$ cat src/rtl/vec_pkg.sv
// ---------------------------------------------------------------------------
// vec_pkg
// Shared types and defaults for the vector ALU issue stage.
//   alu_op_t    : 2-bit ALU op code (add, sub, logical right shift, left shift)
//   seq_state_t : sequencer FSM states
//   N_DEF       : default element width
//   VLEN_DEF    : default elements per vector
// ---------------------------------------------------------------------------
package vec_pkg;

  localparam int N_DEF    = 32;
  localparam int VLEN_DEF = 8;

  typedef enum logic [1:0] {
    OP_ADD = 2'b00,
    OP_SUB = 2'b01,
    OP_SHR = 2'b10,
    OP_SHL = 2'b11
  } alu_op_t;

  typedef enum logic [1:0] {
    S_IDLE = 2'd0,
    S_RUN  = 2'd1,
    S_DONE = 2'd2
  } seq_state_t;

endpackage

$ cat src/rtl/vector_alu_sequencer.sv
// ---------------------------------------------------------------------------
// vector_alu_sequencer
// Issue stage in front of an external combinational scalar ALU. Accepts one
// vector operation, feeds element pairs to the ALU one per cycle and gathers
// the element results and {Zero, Neg} flags into an output vector.
//
// Optional feature macro: VSEQ_BCAST_EN
//   defined   -> adds input Bcast; when high at accept, VecB element 0 is
//                latched into every B element (vector-scalar operation).
//   undefined -> no Bcast port; B is always taken element-wise.
//
// Ports
//   clk, rst_n          clock, asynchronous active-low reset
//   InValid / InReady   operation handshake (InReady high only in IDLE)
//   VecA, VecB, OpCode  operands (element i = Vec*[i*N +: N]) and op code
//   A, B, ALUControl    element operands / op to the ALU (0 outside RUN)
//   ALUResult, ALUFlags same-cycle ALU result and {Zero, Neg}
//   OutValid / OutReady result handshake (held stable in DONE)
//   VecResult           packed element results
//   VecZero, VecNeg     per-element flags
//   AllZero, AnyNeg     reductions of the flag vectors
// ---------------------------------------------------------------------------
module vector_alu_sequencer
  import vec_pkg::*;
#(
  parameter int N    = N_DEF,
  parameter int VLEN = VLEN_DEF
) (
  input  logic              clk,
  input  logic              rst_n,
  input  logic              InValid,
  output logic              InReady,
  input  logic [VLEN*N-1:0] VecA,
  input  logic [VLEN*N-1:0] VecB,
  input  logic [1:0]        OpCode,
`ifdef VSEQ_BCAST_EN
  input  logic              Bcast,
`endif
  output logic [N-1:0]      A,
  output logic [N-1:0]      B,
  output logic [1:0]        ALUControl,
  input  logic [N-1:0]      ALUResult,
  input  logic [1:0]        ALUFlags,
  output logic              OutValid,
  input  logic              OutReady,
  output logic [VLEN*N-1:0] VecResult,
  output logic [VLEN-1:0]   VecZero,
  output logic [VLEN-1:0]   VecNeg,
  output logic              AllZero,
  output logic              AnyNeg
);

  localparam int IDXW = $clog2(VLEN);
  localparam logic [IDXW-1:0] IDX_LAST = IDXW'(VLEN - 1);

  seq_state_t      state_q, state_d;
  logic [IDXW-1:0] idx_q, idx_d;
  logic            in_ready_q;
  alu_op_t         op_q;

  logic [N-1:0]    a_q   [VLEN];
  logic [N-1:0]    b_q   [VLEN];
  logic [N-1:0]    res_q [VLEN];
  logic [VLEN-1:0] zero_q;
  logic [VLEN-1:0] neg_q;

  logic accept;
  logic bcast_sel;

`ifdef VSEQ_BCAST_EN
  assign bcast_sel = Bcast;
`else
  assign bcast_sel = 1'b0;
`endif

  // InReady is registered so it reads 0 while reset is asserted and only
  // rises after release; otherwise it tracks state == IDLE exactly.
  assign InReady = in_ready_q;
  assign accept  = InValid & in_ready_q;

  // ---------------- state register ----------------
  always_ff @(posedge clk or negedge rst_n) begin
    if (!rst_n) begin
      state_q    <= S_IDLE;
      idx_q      <= '0;
      in_ready_q <= 1'b0;
    end else begin
      state_q    <= state_d;
      idx_q      <= idx_d;
      in_ready_q <= (state_d == S_IDLE);
    end
  end

  // ---------------- next-state logic ----------------
  always_comb begin
    state_d = state_q;
    idx_d   = idx_q;
    case (state_q)
      S_IDLE: begin
        if (accept) begin
          state_d = S_RUN;
          idx_d   = '0;
        end
      end
      S_RUN: begin
        // idx stops at the last element; it never wraps.
        if (idx_q == IDX_LAST) begin
          state_d = S_DONE;
        end else begin
          idx_d = idx_q + 1'b1;
        end
      end
      S_DONE: begin
        if (OutReady) begin
          state_d = S_IDLE;
        end
      end
      default: begin
        state_d = S_IDLE;
        idx_d   = '0;
      end
    endcase
  end

  // ---------------- output logic ----------------
  always_comb begin
    A          = '0;
    B          = '0;
    ALUControl = '0;
    OutValid   = 1'b0;
    case (state_q)
      S_RUN: begin
        A          = a_q[idx_q];
        B          = b_q[idx_q];
        ALUControl = op_q;
      end
      S_DONE: begin
        OutValid = 1'b1;
      end
      default: begin
      end
    endcase
  end

  // ---------------- op code latch ----------------
  always_ff @(posedge clk or negedge rst_n) begin
    if (!rst_n) begin
      op_q <= OP_ADD;
    end else if (accept) begin
      op_q <= alu_op_t'(OpCode);
    end
  end

  // ---------------- per-element operand and result storage ----------------
  genvar gi;
  generate
    for (gi = 0; gi < VLEN; gi++) begin : g_elem
      always_ff @(posedge clk or negedge rst_n) begin
        if (!rst_n) begin
          a_q[gi] <= '0;
          b_q[gi] <= '0;
        end else if (accept) begin
          a_q[gi] <= VecA[gi*N +: N];
          b_q[gi] <= bcast_sel ? VecB[N-1:0] : VecB[gi*N +: N];
        end
      end

      // Each element slot captures the ALU output only on its own RUN cycle,
      // so the collected vector is untouched while waiting in DONE.
      always_ff @(posedge clk or negedge rst_n) begin
        if (!rst_n) begin
          res_q[gi]  <= '0;
          zero_q[gi] <= 1'b0;
          neg_q[gi]  <= 1'b0;
        end else if (state_q == S_RUN && idx_q == IDXW'(gi)) begin
          res_q[gi]  <= ALUResult;
          zero_q[gi] <= ALUFlags[1];
          neg_q[gi]  <= ALUFlags[0];
        end
      end

      assign VecResult[gi*N +: N] = res_q[gi];
    end
  endgenerate

  assign VecZero = zero_q;
  assign VecNeg  = neg_q;
  assign AllZero = &zero_q;
  assign AnyNeg  = |neg_q;

endmodule

$ cat config.mk
export PLATFORM = asap7
export DESIGN_NAME = vector_alu_sequencer
export DESIGN_NICKNAME = d
export VERILOG_FILES = /design/src/rtl/vec_pkg.sv /design/src/rtl/vector_alu_sequencer.sv
export SDC_FILE = /design/constraint.sdc
export NUM_CORES = 1
export LEC_CHECK = 0
export ABC_AREA = 1
export BUFFER_PORTS_ARGS = -buffer_cell BUFx4_ASAP7_75t_R
export CORE_ASPECT_RATIO = 1.1
export CORE_MARGIN = 1
export CORE_UTILIZATION = 30
export CORNER = BC
export CTS_BUF_LIST = BUFx2_ASAP7_75t_R BUFx4_ASAP7_75t_R BUFx8_ASAP7_75t_R
export CTS_CLUSTER_SIZE = 25
export DETAILED_ROUTE_END_ITERATION = 10
export PLACE_DENSITY = 0.58
export SLEW_MARGIN = 20
export SYNTH_ARGS = -nofsm -noshare
export SYNTH_HDL_FRONTEND = slang
export SYNTH_SLANG_ARGS = --single-unit
$ cat constraint.sdc
# times in ps, capacitances in fF
create_clock -name clk -period 250 [get_ports clk]
set_input_delay 25 -clock clk [delete_from_list [all_inputs] [get_ports clk]]
set_output_delay 25 -clock clk [all_outputs]
set_load 1 [all_outputs]
==> results_dict.tcl, run 1 <==
set metrics [dict create \
    status "complete, but fails checks" \
    violations "setup timing" \
    critPathRequiredTime_ps 225 \
    die_area_sq_mm 0.00226 \
    synth_async_sr_flop_share_pct 100 \
    drc 0 \
    initialDrtViolationCount 995 \
    crit_path_end_kind "primary output" \
    setup_slack_ps -57.2 \
    synth_seq_cells 792 \
    ys.flop_type "DFFASRHQNx1" \
    cts.clk_slew.worst_paths_ps 13 \
    first_global_vias 47900 \
    initial_core_util_pct 30.2 \
    n_antenna_cell 0 \
    syn_area_per_cell_sq_um 0.132 \
    drive_gt1_share_pct 43.6 \
    syn_area_sq_um 623 \
    rsz0062_at_grt "yes" \
    die_w_um 45.5 \
    clk_latency_ps 81 \
    cap_violations 0 \
    gp_congestion 0.574 \
    htreeDepth 3 \
    ios 894 \
    power.leakage_nw 511 \
    ys_top_cells_by_count "NAND2x1 (961), DFFASRHQNx1 (792), INVx1 (759)" \
    grtUsageTotal_pct 10.3 \
    fmax_ghz 3.25 \
    rows 176 \
    cellPowerDensity_mw_per_mm2 34400 \
    drtPass1Iterations 4 \
    worstMarginPinSlew_ps 209 \
    synth.most_common_cell "NAND2x1" \
    setup_viol 64 \
    nets 9219 \
    vias 58000 \
    startpoint_type "register" \
    drtAntennaViolNets 0 \
    period_share_pct 123 \
    cts_tree "done" \
    seq_area_frac_synth_pct 48.2 \
    dp_hpwl_um 14400 \
    grt_max_degree 104 \
    ir_worst_vdd_uv 15800 \
    post_drt_wl_per_cell_um 2.36 \
    port_buffers 893 \
    hold_violations 0 \
    cts_buffer_depth 3 \
    min_path_type "in -> reg" \
    critical_path_class "reg -> out" \
    grt-ovfl-total 0 \
    skew_ps 7.50 \
    grt_first_pass_wirelength_um 28900 \
    wl_um 21700 \
    core_sq_mm 0.00206 \
    min_period_ps 307 \
    die_y_um 49.8 \
    relSlewSlack_pct 34.6 \
    clock-sinks 792 \
    ys_types 24 \
    fin_util_pct 46.9 \
    tns_ps -3299 \
    synth_area_leader_cell "DFFASRHQNx1" \
    yosys-top-cells-area "DFFASRHQNx1 (48%), NAND2x1 (13%), NOR2x1 (8.7%)" \
    area_growth_syn_to_layout_pct 55.1 \
    synth.top_cell.area_share_pct 48.2 \
    finalPower_mw 33.2 \
    worstPathArrival_ps 282 \
    synthCells 4706 \
    worstPathMaxFanout 7 \
    slew_viol_final 0 \
    cts_root_buffer "BUFx8" \
    routed_via_density 6.32 \
    yosys_warnings 1 \
    numCtsBuffers 96 \
]
==> cell usage in the layout, fill, tap and decap left out, drive strengths merged <==
master / count
AND2: 1
AND3: 4
AND4: 104
AO21: 514
AOI21: 257
BUF: 3553
CKINVDC: 5
DFFASRHQN: 792
INV: 785
NAND2: 967
NAND3: 1
NOR2: 630
OA21: 102
OAI21: 165
OAI22: 1
OR2: 64
OR4: 3
TIEHI: 792
==> flip-flops by register name (all words and copies together), names as in the netlist <==
| name | cells |
|---|---|
| InReady | 1 |
| VecZero | 8 |
| op_q | 2 |
| VecResult | 256 |
| a_q | 256 |
| VecNeg | 8 |
| idx_q | 3 |
| b_q | 256 |
| state_q | 2 |
==> area by class of cell <==
class                           instances  area, sq um
Sequential cell                       792          300
Timing Repair Buffer                 3402          294
Timing Repair inverter                  2        0.204
Clock buffer                          151         23.3
Clock inverter                         20         2.70
Multi-Input combinational cell       2813          265
Fill cell                            9659         1100
Tie cell                              792         34.6
Tap cell                              441         12.9
Inverter                              768         34.0
==> where the power goes <==
part,switching (mW),internal (mW)
clock network,1.89,2.36
logic,9.64,9.61
registers,1.59,8.16
==> path summary, 6_finish.rpt <==
check                               startpoint             end  slack, ps  cells after the start
worst max-delay path                  idx_q[0]           B[15]        -57                     10
worst min-delay path                 VecB[119]        b_q[151]          8                      6
worst max register to register      state_q[0]  VecResult[108]          7                      9
worst min register to register  VecResult[238]  VecResult[238]         38                      1
max in group asynchronous                rst_n         a_q[86]        113                      6
min in group asynchronous                rst_n    VecResult[4]         13                      5
==> kinds of logic (layout without fill, tap and decap cells) <==
logic type             count (synthesis)  after routing  share of synthesized area [%]
flip-flops                           792            792                           48.2
other                                  1            792                        0.00702
buffers and inverters               1100           4343                           9.73
AO/OA/AOI/OAI                       1039           1039                           16.8
AND/OR/NAND/NOR                     1774           1774                           25.3
==> what timing repair did <==
item,CTS,global route
pin swaps,51,57
hold buffers,1384,861
gates resized for setup,147,65
cloned,13,7
endpoints found under the hold margin,1053,792
endpoints found under the setup margin,65,94
setup buffers,27,25
==> stage by stage <==
step,instance area (sq um),worst slack [ps],instances,hold WS (ps)
final,967,-57.2,9181,8.01
after global routing,967,-75.3,9181,-0.896
after CTS,898,-64.7,8289,-50.6
after detailed placement,760,25.3,6694,25.7
after global placement,760,21.1,6694,26.1
after floorplan,658,63.0,5497,8.10
==> critical path, cell delays in order (launching register included) <==
cell and delay (ps):
DFFASRHQNx1 45, BUFx3 19, BUFx12f 17, INVx11 8, BUFx12f 18, BUFx12f 16
NAND2x1 9, AOI21x1 10, OAI21x1 10, NAND2x1 13, BUFx4 19
==> layer usage <==
metal,global-route usage [%],wire (um)
M7,0,0
M6,0,1
M5,2.62,764
M4,4.06,3080
M3,19.3,10200
M2,24.9,7670
Note: power is estimated with default switching activity, not from simulation.
==> run 2: changes to the inputs <==
--- a/config.mk
+++ b/config.mk
@@ -14,7 +14,7 @@
 export CTS_BUF_LIST = BUFx2_ASAP7_75t_R BUFx4_ASAP7_75t_R BUFx8_ASAP7_75t_R
 export CTS_CLUSTER_SIZE = 25
 export DETAILED_ROUTE_END_ITERATION = 10
-export PLACE_DENSITY = 0.58
+export PLACE_DENSITY = 0.6
 export SLEW_MARGIN = 20
 export SYNTH_ARGS = -nofsm -noshare
 export SYNTH_HDL_FRONTEND = slang
==> constraint.sdc (replaced) <==
# times in ps, capacitances in fF
create_clock -name clk -period 273 [get_ports clk]
set_input_delay 27.3 -clock clk [delete_from_list [all_inputs] [get_ports clk]]
set_output_delay 27.3 -clock clk [all_outputs]
set_load 1 [all_outputs]
==> run 2 against run 1 <==
Against the previous run: non-clock buffer count is 22 lower; the flow still finishes with violations (setup timing); cell count decreased by 0.29%; highest routed layer is now M7; critical path depth shrank 3; sequential power decreased by 8.4%; combinational power shrank 6%; register-to-register slack gained 5 ps; wire length grew 1.8%; first-iteration DRC count grew 17%; critical endpoint is now B[13]; die area is the same; setup slack gained 21 ps; utilization about the same; sequential cell count did not move.
==> results_dict.tcl, run 2 (synthesis gave the netlist of run 1 again) <==
set metrics [dict create \
    crit_start "idx_q[1]" \
    r2r_end "VecResult[128]" \
    numCtsBuffers 96 \
    routed_via_density 6.38 \
    setup_slack_ps -36.7 \
    crit_path_end "B[13]" \
    path_cells "BUFx3, BUFx5, BUFx12f, AOI21x1, OAI21x1, NAND2x1, BUFx4" \
    layout_commonest_cell "BUFx2" \
    crit_path_end_kind "primary output" \
    crit_family "buffers and inverters" \
    worstMarginPinSlew_ps 305 \
    r2r_start "idx_q[1]" \
    grt_first_pass_wirelength_um 29300 \
    cts_buffer_depth 3 \
    clock-sinks 792 \
    dpl.cell_count 6683 \
    crit_buf_inv 4 \
    die_area_sq_mm 0.00226 \
    drive_gt1_share_pct 43.3 \
    die_w_um 45.5 \
    rows 176 \
    layout_common_cells "BUFx2 (2224), NAND2x1 (930), BUFx4 (848)" \
    slew_viol_final 0 \
    hold_violations 0 \
    drc 0 \
    die_y_um 49.8 \
    grt-ovfl-total 0 \
    wl_um 22100 \
    core_sq_mm 0.00206 \
    first_global_vias 48900 \
    period_share_pct 113 \
    clk_latency_ps 81 \
    relSlewSlack_pct 4.73 \
    critical_path_class "reg -> out" \
    min_path_type "in -> reg" \
    finalNonFillerCells 9154 \
    startpoint_type "register" \
    drtPass1Iterations 4 \
    regToRegSetupSlack_ps 12 \
    nets 9197 \
    status "complete, but fails checks" \
    port_buffers 893 \
    rr_worst_depth 8 \
    finalPower_mw 30.7 \
    power.leakage_nw 513 \
    htreeDepth 3 \
    cts_tree "done" \
    vias 58400 \
    cellPowerDensity_mw_per_mm2 31800 \
    min_period_ps 310 \
    setup_viol 64 \
    grt_max_degree 129 \
    cts_root_buffer "BUFx8" \
    grtUsageTotal_pct 10.4 \
    slowest_delay_ps 43 \
    cts.clk_slew.worst_paths_ps 12 \
    skew_ps 6.25 \
    initial_core_util_pct 30.2 \
    post_drt_wl_per_cell_um 2.41 \
    worstPathMaxFanout 21 \
    fmax_ghz 3.23 \
    fillCellCount 9378 \
    critPathRequiredTime_ps 246 \
    ios 894 \
    rsz0062_at_grt "yes" \
    drtAntennaViolNets 0 \
    hold_slack_ps 8.51 \
    gp_congestion 0.566 \
    area_growth_syn_to_layout_pct 55.1 \
    violations "setup timing" \
    dp_hpwl_um 14300 \
    path_depth 7 \
    worstPathArrival_ps 282 \
    cap_violations 0 \
    cpMaxStageDelayCell "DFFASRHQNx1" \
    n_antenna_cell 0 \
    ir_worst_vdd_uv 11800 \
    place_worst_setup_slack_ps 14.5 \
    initialDrtViolationCount 1168 \
]
run 2: repair_timing:
item                                     CTS  global route
endpoints found under the setup margin    64            84
hold buffers                            1381           814
pin swaps                                 47            75
endpoints found under the hold margin   1156           791
setup buffers                             33            43
resized for setup                        182           102
gates cloned                              20            17
run 2: metrics by stage:
stage          cell area, sq um  setup TNS (ps)  utilization [%]
2_1_floorplan               658               0                -
3_3_place_gp                758               0             36.7
3_5_place_dp                758               0             36.7
4_1_cts                     897           -2388             43.5
5_1_grt                     967           -2872             46.9
6_report                    967           -1699             46.9
run 2: cell type report:
class | count | area, sq um | area share, %
flip-flops and latches | 792 | 300 | 31.1
repair buffers | 3380 | 296 | 30.6
multi-input cells | 2814 | 265 | 27.4
tie cells | 792 | 34.6 | 3.58
inverters | 768 | 33.9 | 3.51
clock buffers | 144 | 22.2 | 2.30
well taps | 441 | 12.9 | 1.33
clock inverters | 22 | 2.54 | 0.262
repair inverters | 1 | 0.102 | 0.0106
run 2: worst min-delay path by stage:
stage,startpoint,end,slack (ps),depth (start not counted)
after global routing,ALUResult[19],VecResult[115],0.9,5
after detailed placement,rst_n,VecResult[231],29,1
after CTS,VecA[6],a_q[230],-47,2
final,ALUResult[19],VecResult[51],9,5
after global placement,rst_n,VecResult[40],30,1
after floorplan,rst_n,InReady,10,0
run 2: metal layers:
metal  track usage [%]  routed length, um
M7                   0                  4
M5                2.49                859
M4                4.27               3100
M3                20.1              10500
M6                   0                  0
M2                24.6               7680
run 2: power by group:
group	total, mW	leakage [nW]	switching [mW]	internal [mW]
Clock	3.81	20.2	1.74	2.08
Combinational	18.0	401	8.94	9.02
Sequential	8.93	92.0	1.46	7.47
run 2: worst reg2reg max path, stage delays in order (launching register included):
cell         delay (ps)
DFFASRHQNx1          43
BUFx3                19
BUFx3                16
BUFx6f               17
AND2x4               39
INVx2                16
BUFx3                33
OA21x2               52
NOR2x1                8
==> run 3: changes to the inputs <==
--- a/config.mk
+++ b/config.mk
@@ -8,13 +8,13 @@
 export ABC_AREA = 1
 export BUFFER_PORTS_ARGS = -buffer_cell BUFx4_ASAP7_75t_R
 export CORE_ASPECT_RATIO = 1.1
-export CORE_MARGIN = 1
 export CORE_UTILIZATION = 30
 export CORNER = BC
 export CTS_BUF_LIST = BUFx2_ASAP7_75t_R BUFx4_ASAP7_75t_R BUFx8_ASAP7_75t_R
 export CTS_CLUSTER_SIZE = 25
 export DETAILED_ROUTE_END_ITERATION = 10
 export PLACE_DENSITY = 0.6
+export SKIP_CTS_REPAIR_TIMING = 1
 export SLEW_MARGIN = 20
 export SYNTH_ARGS = -nofsm -noshare
 export SYNTH_HDL_FRONTEND = slang
==> run 3 against run 2 <==
Against the previous run: the run ends with hold timing, setup timing unresolved; sequential share of layout area is 2.7 points higher; utilization is 3.7 points lower; critical endpoint is now B[27]; non-clock buffer count is 893 lower; sequential cell count stayed put; via count is 10% lower; clock power hardly changed.
==> results_dict.tcl, run 3 (synthesis gave the netlist of run 1 again) <==
set metrics [dict create \
    port_buffers 893 \
    ios 894 \
    n_antenna_cell 0 \
    cts_tree "done" \
    m4_length_um 2590 \
    rsz0062_at_grt "yes" \
    min_period_ps 327 \
    setup_slack_ps -53.7 \
    worstMarginPinSlew_ps 312 \
    clock-sinks 792 \
    whs_path_depth 2 \
    cts.clk_slew.worst_paths_ps 12 \
    grt-ovfl-total 0 \
    ir_worst_vdd_uv 11800 \
    hold_slack_ps -33.1 \
    layout_common_cells "BUFx2 (1406), NAND2x1 (938), BUFx4 (891)" \
    slowest_delay_ps 59 \
    critical_path_class "reg -> out" \
    period_share_pct 120 \
    vias 52400 \
    dp_hpwl_um 14300 \
    nets 8303 \
    grt_first_pass_wirelength_um 26700 \
    crit_path_end_kind "primary output" \
    die_area_sq_mm 0.00226 \
    relSlewSlack_pct 2.51 \
    first_global_vias 41200 \
    startpoint_type "register" \
    initialDrtViolationCount 955 \
    drtPass1Iterations 4 \
    rr_worst_depth 6 \
    core_sq_mm 0.00206 \
    initial_core_util_pct 30.2 \
    worstPathArrival_ps 299 \
    post_drt_wl_per_cell_um 2.38 \
    cellPowerDensity_mw_per_mm2 32600 \
    power.leakage_nw 459 \
    hold_violations 283 \
    wl_m3_um 9000 \
    skew_ps 5.76 \
    tns_ps -3066 \
    numCtsBuffers 96 \
    min_path_type "in -> reg" \
    routed_via_density 6.35 \
    clk_latency_ps 80 \
    gp_congestion 0.566 \
    fin_util_pct 43.1 \
    cts_root_buffer "BUFx8" \
    drive_gt1_share_pct 36.7 \
    area_growth_syn_to_layout_pct 42.8 \
    wl_um 19700 \
    m2_length_um 7410 \
    rows 176 \
    die_w_um 45.5 \
    drc 0 \
    status "complete, but fails checks" \
    critPathRequiredTime_ps 246 \
    htreeDepth 3 \
    grtUsageTotal_pct 9.66 \
    layout_commonest_cell "BUFx2" \
    fillCellCount 9960 \
    violations "hold timing, setup timing" \
    fmax_ghz 3.06 \
    slew_viol_final 0 \
    path_cells "BUFx6f, BUFx5, OR2x2, AOI21x1, OAI21x1, NAND2x1, BUFx4" \
    grt_max_degree 129 \
    die_y_um 49.8 \
    setup_viol 64 \
    drtAntennaViolNets 0 \
    worstPathMaxFanout 24 \
    cpMaxStageDelayCell "DFFASRHQNx1" \
    cap_violations 0 \
    cts_buffer_depth 3 \
]
==> run 3: final timing paths <==
kind                                start             end  slack, ps
min in group asynchronous           rst_n        a_q[238]          7
min reg2reg                VecResult[242]  VecResult[242]         38
max                              idx_q[0]           B[27]        -54
max in group asynchronous           rst_n   VecResult[27]        116
min                             VecA[115]        a_q[147]        -33
max reg2reg                    state_q[0]  VecResult[201]          7
==> run 3: area by class of cell <==
type	instances	area, sq um	area share (%)
tap	441	12.9	1.44
tie	792	34.6	3.89
timing repair buffer	2487	220	24.7
sequential	792	300	33.7
clock inverter	22	2.54	0.285
clock buffer	144	22.2	2.50
multi-input combinational	2813	264	29.7
timing repair inverter	1	0.0875	0.00983
inverter	768	33.9	3.80
==> run 3: worst max-delay path: cells and delay by family (launching register included) <==
kind,cells,cell delay (ps)
flip-flops,1,59
AO/OA/AOI/OAI,2,22
buffers and inverters,3,66
AND/OR/NAND/NOR,2,45
==> run 3: metal layers <==
layer / up-vias / track usage [%] / part of all wire (%)
M7: - / 0 / 0
M6: 0 / 0 / 0.0051
M5: 2 / 2.50 / 3.5
M4: 547 / 4.33 / 13
M3: 3507 / 17.6 / 46
M2: 28700 / 23.4 / 38
M1: 19600 / - / -
==> run 3: power by group <==
group          internal, mW  total [mW]  switching (mW)
registers              7.47        8.92            1.45
logic                  7.93        16.3            8.35
clock network          2.08        3.79            1.71
==> run 3: per-stage QoR <==
step | cells | setup WS (ps) | area, sq um | total power [mW]
2_1_floorplan | 5497 | 83.7 | 658 | 19.2
3_3_place_gp | 6683 | 18.0 | 758 | 23.0
3_5_place_dp | 6683 | 14.5 | 758 | 23.1
4_1_cts | 6849 | -77.8 | 782 | 26.9
5_1_grt | 8260 | -74.4 | 890 | 30.1
6_report | 8260 | -53.7 | 890 | 29.0
